[config.mk]
export PLATFORM = asap7
export DESIGN_NAME = bin2bcd_seq
export DESIGN_NICKNAME = d
export VERILOG_FILES = /design/src/rtl/bin2bcd_pkg.sv /design/src/rtl/bin2bcd_seq_bcd_add3.sv /design/src/rtl/bin2bcd_seq.sv
export SDC_FILE = /design/constraint.sdc
export NUM_CORES = 1
export LEC_CHECK = 0
export BUFFER_PORTS_ARGS = -buffer_cell BUFx2_ASAP7_75t_R
export CAP_MARGIN = 25
export CORE_UTILIZATION = 40
export CORNER = BC
export DETAILED_ROUTE_END_ITERATION = 7
export PLACE_DENSITY = 0.63
export REMOVE_ABC_BUFFERS = 1
export SLEW_MARGIN = 5
export SYNTH_ARGS = -nofsm -noshare
export SYNTH_HDL_FRONTEND = slang
export SYNTH_SLANG_ARGS = --single-unit
[constraint.sdc]
# times in ps, capacitances in fF
create_clock -name clk -period 205 [get_ports clk]
set_clock_uncertainty 15 [all_clocks]
set_input_delay 41 -clock clk [delete_from_list [all_inputs] [get_ports clk]]
set_output_delay 41 -clock clk [all_outputs]
set_load 5 [all_outputs]
[src/rtl/bin2bcd_pkg.sv]
// Shared definitions for the sequential binary-to-BCD converter.
// Holds the FSM state type, the BCD digit type and the over-range limit helper.
package bin2bcd_pkg;

  typedef enum logic {
    IDLE  = 1'b0,
    SHIFT = 1'b1
  } state_e;

  typedef logic [3:0] bcd_digit_t;

  localparam int unsigned LIMIT_W = 64;

  // Largest value representable in `digits` BCD digits (10^digits - 1), saturating at all-ones.
  function automatic logic [LIMIT_W-1:0] bcd_max_value(input int unsigned digits);
    logic [LIMIT_W-1:0] v;
    v = LIMIT_W'(1);
    for (int unsigned i = 0; i < digits; i++) begin
      if (v > LIMIT_W'(64'd1844674407370955161)) return '1;
      v = v * LIMIT_W'(10);
    end
    return v - LIMIT_W'(1);
  endfunction

endpackage

[src/rtl/bin2bcd_seq_bcd_add3.sv]
// Per-digit double-dabble correction: a digit of 5 or more gets +3 before the shift.
// Ports: d_i  working BCD digit
//        d_c  corrected digit (combinational)
module bcd_add3
  import bin2bcd_pkg::*;
(
  input  bcd_digit_t d_i,
  output bcd_digit_t d_c
);

  always_comb begin
    d_c = (d_i >= 4'd5) ? (d_i + 4'd3) : d_i;
  end

endmodule

[src/rtl/bin2bcd_seq.sv]
// Sequential binary-to-BCD converter (shift-and-add-3), one input bit per clock.
// Ports: clk, rst_n (async, active-low)
//        start_i/bin_i  request and value, accepted only while idle
//        busy_o         conversion in progress
//        valid_o        one-cycle pulse when bcd_o/ovf_o are updated
//        bcd_o          packed BCD result, digit 0 in [3:0]
//        ovf_o          input exceeded 10^DIGITS-1 (only with saturation)
// Build option: define BIN2BCD_SAT_EN to saturate over-range inputs to all nines
// and report ovf_o; otherwise the result wraps modulo 10^DIGITS and ovf_o is 0.
module bin2bcd_seq
  import bin2bcd_pkg::*;
#(
  parameter int unsigned BIN_W  = 16,
  parameter int unsigned DIGITS = 4
) (
  input  logic                  clk,
  input  logic                  rst_n,
  input  logic                  start_i,
  input  logic [BIN_W-1:0]      bin_i,
  output logic                  busy_o,
  output logic                  valid_o,
  output logic [4*DIGITS-1:0]   bcd_o,
  output logic                  ovf_o
);

  localparam int unsigned BCD_W = 4 * DIGITS;
  localparam int unsigned CNT_W = $clog2(BIN_W + 1);

  state_e             state_q, state_d;
  logic [BIN_W-1:0]   bin_q, bin_d;
  logic [BCD_W-1:0]   work_q, work_d;
  logic [CNT_W-1:0]   cnt_q, cnt_d;
  logic               busy_q, busy_d;
  logic               valid_q, valid_d;
  logic [BCD_W-1:0]   bcd_q, bcd_d;
  logic [BCD_W-1:0]   work_adj_c;
  logic [BCD_W-1:0]   shift_c;

  // Add-3 correction on every working digit ahead of the shift.
  for (genvar g = 0; g < DIGITS; g++) begin : g_add3
    bcd_add3 u_add3 (
      .d_i (work_q[4*g +: 4]),
      .d_c (work_adj_c[4*g +: 4])
    );
  end

  // Shift {BCD, bin} left by one; the carry out of the top digit falls off.
  assign shift_c = BCD_W'({work_adj_c, bin_q[BIN_W-1]});

`ifdef BIN2BCD_SAT_EN
  localparam int unsigned CMP_W = (BIN_W > LIMIT_W) ? BIN_W : LIMIT_W;
  localparam logic [LIMIT_W-1:0] MAX_VAL   = bcd_max_value(DIGITS);
  localparam logic [BCD_W-1:0]   ALL_NINES = {DIGITS{4'h9}};

  logic ovf_flag_q, ovf_flag_d;
  logic ovf_q, ovf_d;
  logic over_c;

  assign over_c = CMP_W'(bin_i) > CMP_W'(MAX_VAL);
`endif

  // Next-state and datapath.
  always_comb begin
    state_d = state_q;
    bin_d   = bin_q;
    work_d  = work_q;
    cnt_d   = cnt_q;
    busy_d  = busy_q;
    valid_d = 1'b0;
    bcd_d   = bcd_q;
`ifdef BIN2BCD_SAT_EN
    ovf_flag_d = ovf_flag_q;
    ovf_d      = ovf_q;
`endif
    case (state_q)
      IDLE: begin
        if (start_i) begin
          bin_d   = bin_i;
          work_d  = '0;
          cnt_d   = CNT_W'(BIN_W - 1);
          busy_d  = 1'b1;
          state_d = SHIFT;
`ifdef BIN2BCD_SAT_EN
          ovf_flag_d = over_c;
`endif
        end
      end
      SHIFT: begin
        bin_d  = bin_q << 1;
        work_d = shift_c;
        if (cnt_q == '0) begin
          state_d = IDLE;
          busy_d  = 1'b0;
          valid_d = 1'b1;
`ifdef BIN2BCD_SAT_EN
          bcd_d = ovf_flag_q ? ALL_NINES : shift_c;
          ovf_d = ovf_flag_q;
`else
          bcd_d = shift_c;
`endif
        end else begin
          cnt_d = cnt_q - CNT_W'(1);
        end
      end
      default: state_d = IDLE;
    endcase
  end

  // State and datapath registers.
  always_ff @(posedge clk or negedge rst_n) begin
    if (!rst_n) begin
      state_q <= IDLE;
      bin_q   <= '0;
      work_q  <= '0;
      cnt_q   <= '0;
      busy_q  <= 1'b0;
      valid_q <= 1'b0;
      bcd_q   <= '0;
`ifdef BIN2BCD_SAT_EN
      ovf_flag_q <= 1'b0;
      ovf_q      <= 1'b0;
`endif
    end else begin
      state_q <= state_d;
      bin_q   <= bin_d;
      work_q  <= work_d;
      cnt_q   <= cnt_d;
      busy_q  <= busy_d;
      valid_q <= valid_d;
      bcd_q   <= bcd_d;
`ifdef BIN2BCD_SAT_EN
      ovf_flag_q <= ovf_flag_d;
      ovf_q      <= ovf_d;
`endif
    end
  end

  assign busy_o  = busy_q;
  assign valid_o = valid_q;
  assign bcd_o   = bcd_q;
`ifdef BIN2BCD_SAT_EN
  assign ovf_o   = ovf_q;
`else
  assign ovf_o   = 1'b0;
`endif

endmodule
==> flow_metrics.env, run 1 <==
export IMPL_critPathTopFamily="flip-flops"
export IMPL_fin_area_sq_um=50.5
export IMPL_overflow=0
export IMPL_clkTransAtPathRegs_ps=40
export IMPL_p_leak_nw=24.1
export IMPL_clk_path_buf_depth=2
export IMPL_final_cell_mix="DFFASRHQNx1, TIEHIx1, BUFx2"
export IMPL_n_antenna_cell=0
export IMPL_setup_slack_ps=5.16
export IMPL_cts_htree_levels=2
export IMPL_gp_congestion=0.501
export IMPL_chipWidth_microns=12.3
export IMPL_synth_top_area_cell="DFFASRHQNx1"
export IMPL_synth_flop_cell="DFFASRHQNx1"
export IMPL_fin_util=0.493
export IMPL_place_ws_ps=6.12
export IMPL_clk_latency_ps=44
export IMPL_criticalPathCategory="reg2reg"
export IMPL_power_frac_seq=0.397
export IMPL_grt_pass1_wl_microns=1180
export IMPL_die_h_microns=12.3
export IMPL_switching_share=0.412
export IMPL_fin_crit_ps=200
export IMPL_syn_inst=279
export IMPL_hold_viol=0
export IMPL_wl_m3_microns=352
export IMPL_fin_crit_sh=0.975
export IMPL_first_pass_iters=2
export IMPL_synthToLayoutAreaGrowth_pct=19.3
export IMPL_worst_path_buf_inv=1
export IMPL_hold_class="in2reg"
export IMPL_final_max_slew_viol_count=0
export IMPL_num_fill_cells=545
export IMPL_synth_area_per_cell_sq_um=0.152
export IMPL_ys_ff_latch=56
export IMPL_power_density_nw_per_um2=45100
export IMPL_cp_start_kind="flop"
export IMPL_synth_top_area_share=0.501
export IMPL_ff2ff_path_depth=5
export IMPL_worst_pin_slew_ps=63.2
export IMPL_cp_cell_sequence="NAND2x2 > OR4x2 > INVx6 > OA211x2 > AOI21x1"
export IMPL_postRouteAntennaNets=0
export IMPL_grt_pass1_vias=2595
export IMPL_num_rows=37
export IMPL_fin_tns_setup_ps=0
export IMPL_synth_area_top_cells="DFFASRHQNx1, NAND2x1, AOI21x1"
export IMPL_track_usage=0.0591
export IMPL_irDropWorstVdd_mv=11.6
export IMPL_intPower_mw=1.34
export IMPL_clock_power_share=0.090
export IMPL_setup_viol=0
export IMPL_initial_core_util=0.413
export IMPL_via_per_inst=6.24
export IMPL_slew_headroom=0.803
export IMPL_ios=38
export IMPL_combPwrFrac=0.513
export IMPL_cp_num_cells=5
export IMPL_drt_total_wl_microns=720
export IMPL_drcViolationCount=0
export IMPL_seq_area_frac_synth=0.501
export IMPL_end_kind="flop"
export IMPL_hold_depth=4
export IMPL_synthArstFlopShare=1.00
export IMPL_p_switching_mw=0.940
export IMPL_die_area_sq_um=151
export IMPL_portBuffers=36
export IMPL_place_area_sq_um=49.3
export IMPL_core_area_sq_um=102
export IMPL_p_total_mw=2.28
export IMPL_crit_required_ps=219
export IMPL_ys_types=30
export IMPL_yosys_warnings=1
export IMPL_path_max_fanout=27
export IMPL_place_detailed_hpwl_microns=516
export IMPL_fmax_ghz=5.00
export IMPL_slowest_stage="DFFASRHQNx1"
export IMPL_cts_tree="done"
export IMPL_worst_ep_arrival_time_ps=214
export IMPL_syn_area_sq_um=42.4
export IMPL_vias=2828
export IMPL_cts_sinks=56
export IMPL_root_buffer="BUFx2"
export IMPL_status="finished, final reports clean"
export IMPL_m2_length_microns=292
export IMPL_drtIter0Drc=50
export IMPL_maxCapViolations=0
export IMPL_drive_gt1_frac=0.309
export IMPL_dr_wl_m4_microns=62
export IMPL_wl_per_cell_microns=1.59
export IMPL_cts_made_buffers=5
export IMPL_rsz0062_at_grt="no"
export IMPL_grt_max_degree=28
export IMPL_slowest_delay_ps=61
export IMPL_fin_nets=397
## cell usage after synthesis, types with 2 or more instances
cell type    number
AND2x4            2
AO32x1            4
AOI21x1          26
DFFASRHQNx1      56
OR3x1            14
OA21x2           11
AO21x2            3
NAND2x1          39
NAND2x2           2
AND2x2            7
OA211x2          24
BUFx2            11
OAI22x1           8
OAI21x1           5
BUFx12f           2
XNOR2x2           3
INVx1            34
AND3x1            3
AO21x1           14
## flip-flops by register name (all words and copies together), names as in the netlist
signal	cells
valid_o	1
bcd_o	16
cnt_q	5
busy_o	1
bin_q	16
work_q	16
state_q	1
## per-stage QoR
stage,hold WS (ps),instances
finish,5.15,453
global route,3.45,453
CTS,1.42,450
detailed placement,23.4,439
global placement,23.3,439
floorplan,9.10,318
## routing by layer
| layer | global-route usage | share of wire | vias up |
|---|---|---|---|
| M7 | 0 | 0 | - |
| M6 | 0 | 0 | 0 |
| M5 | 0.0110 | 0.017 | 0 |
| M4 | 0.0242 | 0.086 | 16 |
| M3 | 0.118 | 0.49 | 119 |
| M2 | 0.136 | 0.41 | 1614 |
| M1 | - | - | 1079 |
## worst register-to-register path: cells and delay by family, from the launching register on
| family | cells | stage delay, ps |
|---|---|---|
| AO/OA/AOI/OAI | 2 | 54 |
| buffers and inverters | 1 | 17 |
| AND/OR/NAND/NOR | 2 | 41 |
| flip-flops | 1 | 60 |
## power groups by stage
| stage | clock network (mW) | logic, mW | registers, mW |
|---|---|---|---|
| after floorplan | 0 | 0.923 | 0.935 |
| after global routing | 0.219 | 1.22 | 0.923 |
| after detailed placement | 0 | 1.16 | 0.921 |
| after CTS | 0.209 | 1.17 | 0.908 |
| final | 0.205 | 1.17 | 0.907 |
| after global placement | 0 | 1.15 | 0.920 |
## path summary, 6_finish.rpt
| path | start | end | slack (ps) |
|---|---|---|---|
| min in group asynchronous | rst_n | bcd_o[9]$_DFFE_PN0P_ | 10 |
| max in group asynchronous | rst_n | cnt_q[1]$_DFFE_PN0P_ | 136 |
| min | bin_i[4] | bin_q[4]$_DFFE_PN0P_ | 5 |
| max | cnt_q[0]$_DFFE_PN0P_ | bcd_o[7]$_DFFE_PN0P_ | 5 |
| max reg2reg | cnt_q[0]$_DFFE_PN0P_ | bcd_o[7]$_DFFE_PN0P_ | 5 |
| min reg2reg | bin_q[8]$_DFFE_PN0P_ | bin_q[9]$_DFFE_PN0P_ | 24 |
## repair_timing
action | in CTS | in global routing
resized for setup | 0 | 1
setup buffers | 0 | 2
hold buffers | 3 | 1
hold endpoints to repair | 15 | 1
endpoints found under the setup margin | 0 | 5
## area by class of cell
| cell class | count | area [sq um] | area share |
|---|---|---|---|
| tie | 57 | 2.49 | 0.0493 |
| sequential | 56 | 21.2 | 0.420 |
| clock inverter | 1 | 0.0729 | 0.00144 |
| multi-input combinational | 169 | 17.7 | 0.351 |
| inverter | 36 | 1.68 | 0.0332 |
| timing repair buffer | 53 | 4.52 | 0.0894 |
| tap | 74 | 2.16 | 0.0427 |
| clock buffer | 7 | 0.671 | 0.0133 |
## cell families after synthesis
group	count (synthesis)	share of synthesized area
AOI/OAI and AO/OA	96	0.256
and+or+nand+nor	70	0.151
DFF	56	0.501
buffers and inverters	52	0.0788
xor gates and xnor gates	3	0.0114
other	2	0.00206
Note: power is estimated with default switching activity, not from simulation.
==> run 2, diff against run 1 <==
Settings changed: CORE_UTILIZATION 40 to 43, PLACE_DENSITY 0.63 to 0.67.
==> run 2 against run 1 <==
Effect of this change:
- critical path depth stayed put
- sequential power decreased by 0.4%
- combinational power about the same
- first-iteration DRC count increased by 66%
- count of clock-buffer cells in the layout grew 1
- core utilization up 3.3 points
- register-to-register slack improved by 2 ps
- design area hardly changed
- fmax up 1.2%
- routed wire length up 1.4%
==> flow_metrics.env, run 2 (synthesis gave the netlist of run 1 again) <==
export IMPL_num_fill_cells=530
export IMPL_postRouteAntennaNets=0
export IMPL_switching_share=0.405
export IMPL_n_antenna_cell=0
export IMPL_vias=2888
export IMPL_drtIter0Drc=83
export IMPL_cts_htree_levels=2
export IMPL_fin_util=0.526
export IMPL_worst_pin_slew_ps=83.0
export IMPL_wl_m3_microns=354
export IMPL_p_leak_nw=23.7
export IMPL_slew_headroom=0.741
export IMPL_grt_max_degree=28
export IMPL_setup_viol=0
export IMPL_cp_start_kind="flop"
export IMPL_drcViolationCount=0
export IMPL_hold_viol=0
export IMPL_irDropWorstVdd_mv=11.5
export IMPL_overflow=0
export IMPL_clk_latency_ps=45
export IMPL_final_cell_mix="DFFASRHQNx1, TIEHIx1, BUFx2"
export IMPL_clkTransAtPathRegs_ps=38
export IMPL_portBuffers=36
export IMPL_place_detailed_hpwl_microns=511
export IMPL_combPwrFrac=0.504
export IMPL_status="finished, final reports clean"
export IMPL_hold_path_end="bin_q[3]$_DFFE_PN0P_"
export IMPL_p_switching_mw=0.945
export IMPL_drt_total_wl_microns=730
export IMPL_power_frac_seq=0.387
export IMPL_final_cells=452
export IMPL_fin_crit_ps=197
export IMPL_reg2reg_slack_ps=8
export IMPL_cts_tree="done"
export IMPL_via_per_inst=6.39
export IMPL_path_max_fanout=27
export IMPL_crit_required_ps=220
export IMPL_p_total_mw=2.33
export IMPL_ios=38
export IMPL_wl_per_cell_microns=1.62
export IMPL_cts_made_buffers=5
export IMPL_drive_gt1_frac=0.311
export IMPL_maxCapViolations=0
export IMPL_timing_hold_ws_ps=5.02
export IMPL_end_kind="flop"
export IMPL_m2_length_microns=288
export IMPL_root_buffer="BUFx2"
export IMPL_cts_sinks=56
export IMPL_die_area_sq_um=142
export IMPL_power_density_nw_per_um2=46200
export IMPL_r2r_start="cnt_q[0]$_DFFE_PN0P_"
export IMPL_first_pass_iters=2
export IMPL_core_area_sq_um=96.1
export IMPL_dp_cells=439
export IMPL_final_max_slew_viol_count=0
export IMPL_fmax_ghz=5.06
export IMPL_rsz0062_at_grt="no"
export IMPL_grt_pass1_vias=2587
export IMPL_criticalPathCategory="reg2reg"
export IMPL_grt_pass1_wl_microns=1210
export IMPL_hold_class="in2reg"
export IMPL_gp_congestion=0.511
export IMPL_clock_power_share=0.109
export IMPL_initial_core_util=0.441
export IMPL_ff2ff_path_depth=5
export IMPL_chipWidth_microns=11.9
export IMPL_intPower_mw=1.39
export IMPL_fin_crit_sh=0.963
export IMPL_worstHoldStart="bin_i[3]"
export IMPL_reg2reg_to="bcd_o[7]$_DFFE_PN0P_"
export IMPL_worst_ep_arrival_time_ps=212
export IMPL_synthToLayoutAreaGrowth_pct=19.3
export IMPL_num_rows=36
export IMPL_die_h_microns=11.9
export IMPL_dr_wl_m4_microns=70
export IMPL_hold_depth=4
export IMPL_clk_path_buf_depth=2
export IMPL_track_usage=0.0658
export IMPL_fin_nets=398
[run 2: cell count changes in the layout (fill, tap and decap cells not counted), sizes merged]
cell,before,now
BUF,60,62
INV,37,36
[run 2: area by class of cell]
cell class                      instances  area [sq um]  share of cell area
Clock buffer                            8          1.01              0.0199
Multi-Input combinational cell        169          17.7               0.350
Tap cell                               72          2.10              0.0415
Inverter                               36          1.68              0.0332
Timing Repair Buffer                   54          4.33              0.0857
Tie cell                               57          2.49              0.0493
Sequential cell                        56          21.2               0.420
[run 2: critical path: stages, from the launching register on]
cell and delay [ps]:
DFFASRHQNx1 55, NAND2x2 16, OR4x2 26, INVx6 20, OA211x2 37, AOI21x1 10
[run 2: stage by stage]
stage          setup slack (ps)  area [sq um]  TNS (ps)
3_5_place_dp               5.56          49.1         0
4_1_cts                    6.23          50.4         0
5_1_grt                    2.27          50.5         0
2_1_floorplan              -107          43.1     -3619
6_report                   7.53          50.5         0
3_3_place_gp               8.27          49.1         0
[run 2: timing repair]
| item | 4_1_cts | 5_1_grt |
|---|---|---|
| setup buffers | 1 | 1 |
| resized for setup | 0 | 1 |
| gates cloned | 0 | 0 |
| endpoints found under the hold margin | 21 | 1 |
| hold buffers | 2 | 1 |
| endpoints found under the setup margin | 2 | 2 |
[run 2: power groups by stage]
stage | registers [mW] | logic, mW | clock network [mW]
2_1_floorplan | 0.935 | 0.923 | 0
3_3_place_gp | 0.917 | 1.15 | 0
3_5_place_dp | 0.920 | 1.16 | 0
4_1_cts | 0.904 | 1.17 | 0.256
5_1_grt | 0.917 | 1.23 | 0.264
6_report | 0.903 | 1.18 | 0.255
[run 2: how the worst max path moves through the flow]
stage | from | to | slack, ps | cells after the start
floorplan | state_q$_DFF_PN0_ | work_q[4]$_DFFE_PN0P_ | -107 | 3
global placement | cnt_q[0]$_DFFE_PN0P_ | bcd_o[7]$_DFFE_PN0P_ | 8 | 5
detailed placement | cnt_q[0]$_DFFE_PN0P_ | bcd_o[7]$_DFFE_PN0P_ | 6 | 5
CTS | cnt_q[1]$_DFFE_PN0P_ | bcd_o[7]$_DFFE_PN0P_ | 6 | 5
global route | cnt_q[0]$_DFFE_PN0P_ | bcd_o[7]$_DFFE_PN0P_ | 2 | 5
finish | cnt_q[0]$_DFFE_PN0P_ | bcd_o[7]$_DFFE_PN0P_ | 8 | 5
[run 2: per-layer routing]
layer  up-vias  part of all wire  track usage
M6           0                 0            0
M7           -                 0            0
M1        1081                 -            -
M2        1661              0.39        0.145
M3         129              0.48        0.134
M5           0             0.022       0.0156
M4          17             0.096       0.0275
==> run 3, diff against run 2 <==
Settings changed: PLACE_DENSITY 0.67 to 0.68.
==> run 3 against run 2 <==
Effect of this change:
- sequential power barely moved
- count of clock-buffer cells in the layout decreased by 3
- register-to-register slack barely moved
- critical endpoint unchanged
- critical path type unchanged
==> flow_metrics.env, run 3 (synthesis gave the netlist of run 1 again) <==
export IMPL_num_rows=36
export IMPL_reg2reg_slack_ps=7
export IMPL_ff2ff_path_depth=5
export IMPL_drtIter0Drc=54
export IMPL_final_cells=446
export IMPL_grt_pass1_wl_microns=1190
export IMPL_setup_viol=0
export IMPL_die_area_sq_um=142
export IMPL_first_pass_iters=4
export IMPL_clk_path_buf_depth=2
export IMPL_worst_ep_arrival_time_ps=213
export IMPL_drive_gt1_frac=0.299
export IMPL_p_leak_nw=22.8
export IMPL_worst_pin_slew_ps=75.6
export IMPL_hold_viol=0
export IMPL_n_antenna_cell=0
export IMPL_maxCapViolations=0
export IMPL_setup_slack_ps=6.53
export IMPL_via_per_inst=6.21
export IMPL_cts_htree_levels=2
export IMPL_num_fill_cells=503
export IMPL_final_max_slew_viol_count=0
export IMPL_fin_nets=393
export IMPL_fin_util=0.517
export IMPL_status="finished, final reports clean"
export IMPL_power_density_nw_per_um2=45000
export IMPL_slew_headroom=0.764
export IMPL_irDropWorstVdd_mv=12.5
export IMPL_clk_latency_ps=43
export IMPL_fin_crit_ps=198
export IMPL_m2_length_microns=282
export IMPL_gp_congestion=0.516
export IMPL_drt_total_wl_microns=700
export IMPL_fmax_ghz=5.04
export IMPL_crit_required_ps=220
export IMPL_track_usage=0.0639
export IMPL_portBuffers=36
export IMPL_cp_start_kind="flop"
export IMPL_cts_tree="done"
export IMPL_fin_crit_sh=0.968
export IMPL_initial_core_util=0.441
export IMPL_r2r_start="cnt_q[0]$_DFFE_PN0P_"
export IMPL_ios=38
export IMPL_path_max_fanout=27
export IMPL_criticalPathCategory="reg2reg"
export IMPL_postRouteAntennaNets=0
export IMPL_chipWidth_microns=11.9
export IMPL_core_area_sq_um=96.1
export IMPL_dr_wl_m4_microns=66
export IMPL_wl_m3_microns=336
export IMPL_synthToLayoutAreaGrowth_pct=17.1
export IMPL_root_buffer="BUFx2"
export IMPL_dp_cells=435
export IMPL_overflow=0
export IMPL_cts_made_buffers=5
export IMPL_place_ws_ps=0.730
export IMPL_timing_hold_ws_ps=2.71
export IMPL_final_cell_mix="DFFASRHQNx1, TIEHIx1, BUFx2"
export IMPL_fin_tns_setup_ps=0
export IMPL_end_kind="flop"
export IMPL_reg2reg_to="bcd_o[7]$_DFFE_PN0P_"
export IMPL_wl_per_cell_microns=1.57
export IMPL_clkTransAtPathRegs_ps=36
export IMPL_die_h_microns=11.9
export IMPL_cts_sinks=56
export IMPL_grt_pass1_vias=2591
export IMPL_rsz0062_at_grt="no"
export IMPL_grt_max_degree=57
export IMPL_hold_class="in2async"
export IMPL_vias=2771
export IMPL_place_detailed_hpwl_microns=487
export IMPL_drcViolationCount=0
==> run 3: cell types whose count changed in the layout (fill, tap and decap cells not counted) <==
cell    before  now
BUFx3       12    8
BUFx12       2    0
INVx3        1    3
BUFx2       44   43
BUFx8        1    0
==> run 3: cell type report <==
| cell class | count | area (sq um) | area share |
|---|---|---|---|
| flip-flops and latches | 56 | 21.2 | 0.428 |
| multi-input cells | 169 | 17.7 | 0.357 |
| repair buffers | 49 | 3.91 | 0.0787 |
| tie cells | 57 | 2.49 | 0.0502 |
| well taps | 72 | 2.10 | 0.0423 |
| inverters | 36 | 1.68 | 0.0338 |
| clock buffers | 5 | 0.365 | 0.00734 |
| clock inverters | 2 | 0.146 | 0.00294 |
==> run 3: worst max-delay path, stage by stage (launching register included) <==
cell         delay (ps)
DFFASRHQNx1          54
NAND2x2              16
OR4x2                27
INVx6                21
OA211x2              37
AOI21x1               9
==> run 3: through the flow <==
stage / instance area (sq um) / power (mW)
finish: 49.6 / 2.23
global route: 49.6 / 2.32
CTS: 49.5 / 2.24
detailed placement: 48.8 / 2.07
global placement: 48.8 / 2.05
floorplan: 43.1 / 1.86
==> run 3: how the worst max path moves through the flow <==
stage	depth (start not counted)	slack (ps)	endpoint	startpoint
final	5	7	bcd_o[7]$_DFFE_PN0P_	cnt_q[0]$_DFFE_PN0P_
after global routing	5	0.9	bcd_o[7]$_DFFE_PN0P_	cnt_q[0]$_DFFE_PN0P_
after CTS	5	4	bcd_o[7]$_DFFE_PN0P_	cnt_q[1]$_DFFE_PN0P_
after detailed placement	5	0.7	bcd_o[7]$_DFFE_PN0P_	cnt_q[0]$_DFFE_PN0P_
after global placement	5	5	bcd_o[7]$_DFFE_PN0P_	cnt_q[0]$_DFFE_PN0P_
after floorplan	3	-107	work_q[4]$_DFFE_PN0P_	state_q$_DFF_PN0_
==> run 3: power by group <==
part / internal (mW) / switching [mW] / leakage [nW]
clock: 0.0396 / 0.128 / 0.315
combinational: 0.553 / 0.608 / 16.0
sequential: 0.702 / 0.202 / 6.51
==> run 3: routing by layer <==
layer  track usage  part of all wire  up-vias
M3           0.127              0.48      128
M7               0                 0        -
M1               -                 -     1070
M6               0                 0        0
M4          0.0252             0.094       17
M2           0.148              0.40     1556
M5          0.0138             0.021        0
==> run 3: what timing repair did <==
| action | CTS | global route |
|---|---|---|
| pin swaps | 0 | 1 |
| hold buffers | 2 | 0 |
| resized for setup | 0 | 1 |
| hold endpoints to repair | 49 | 0 |
| gates cloned | 0 | 0 |
| endpoints found under the setup margin | 5 | 3 |
| setup buffers | 1 | 1 |
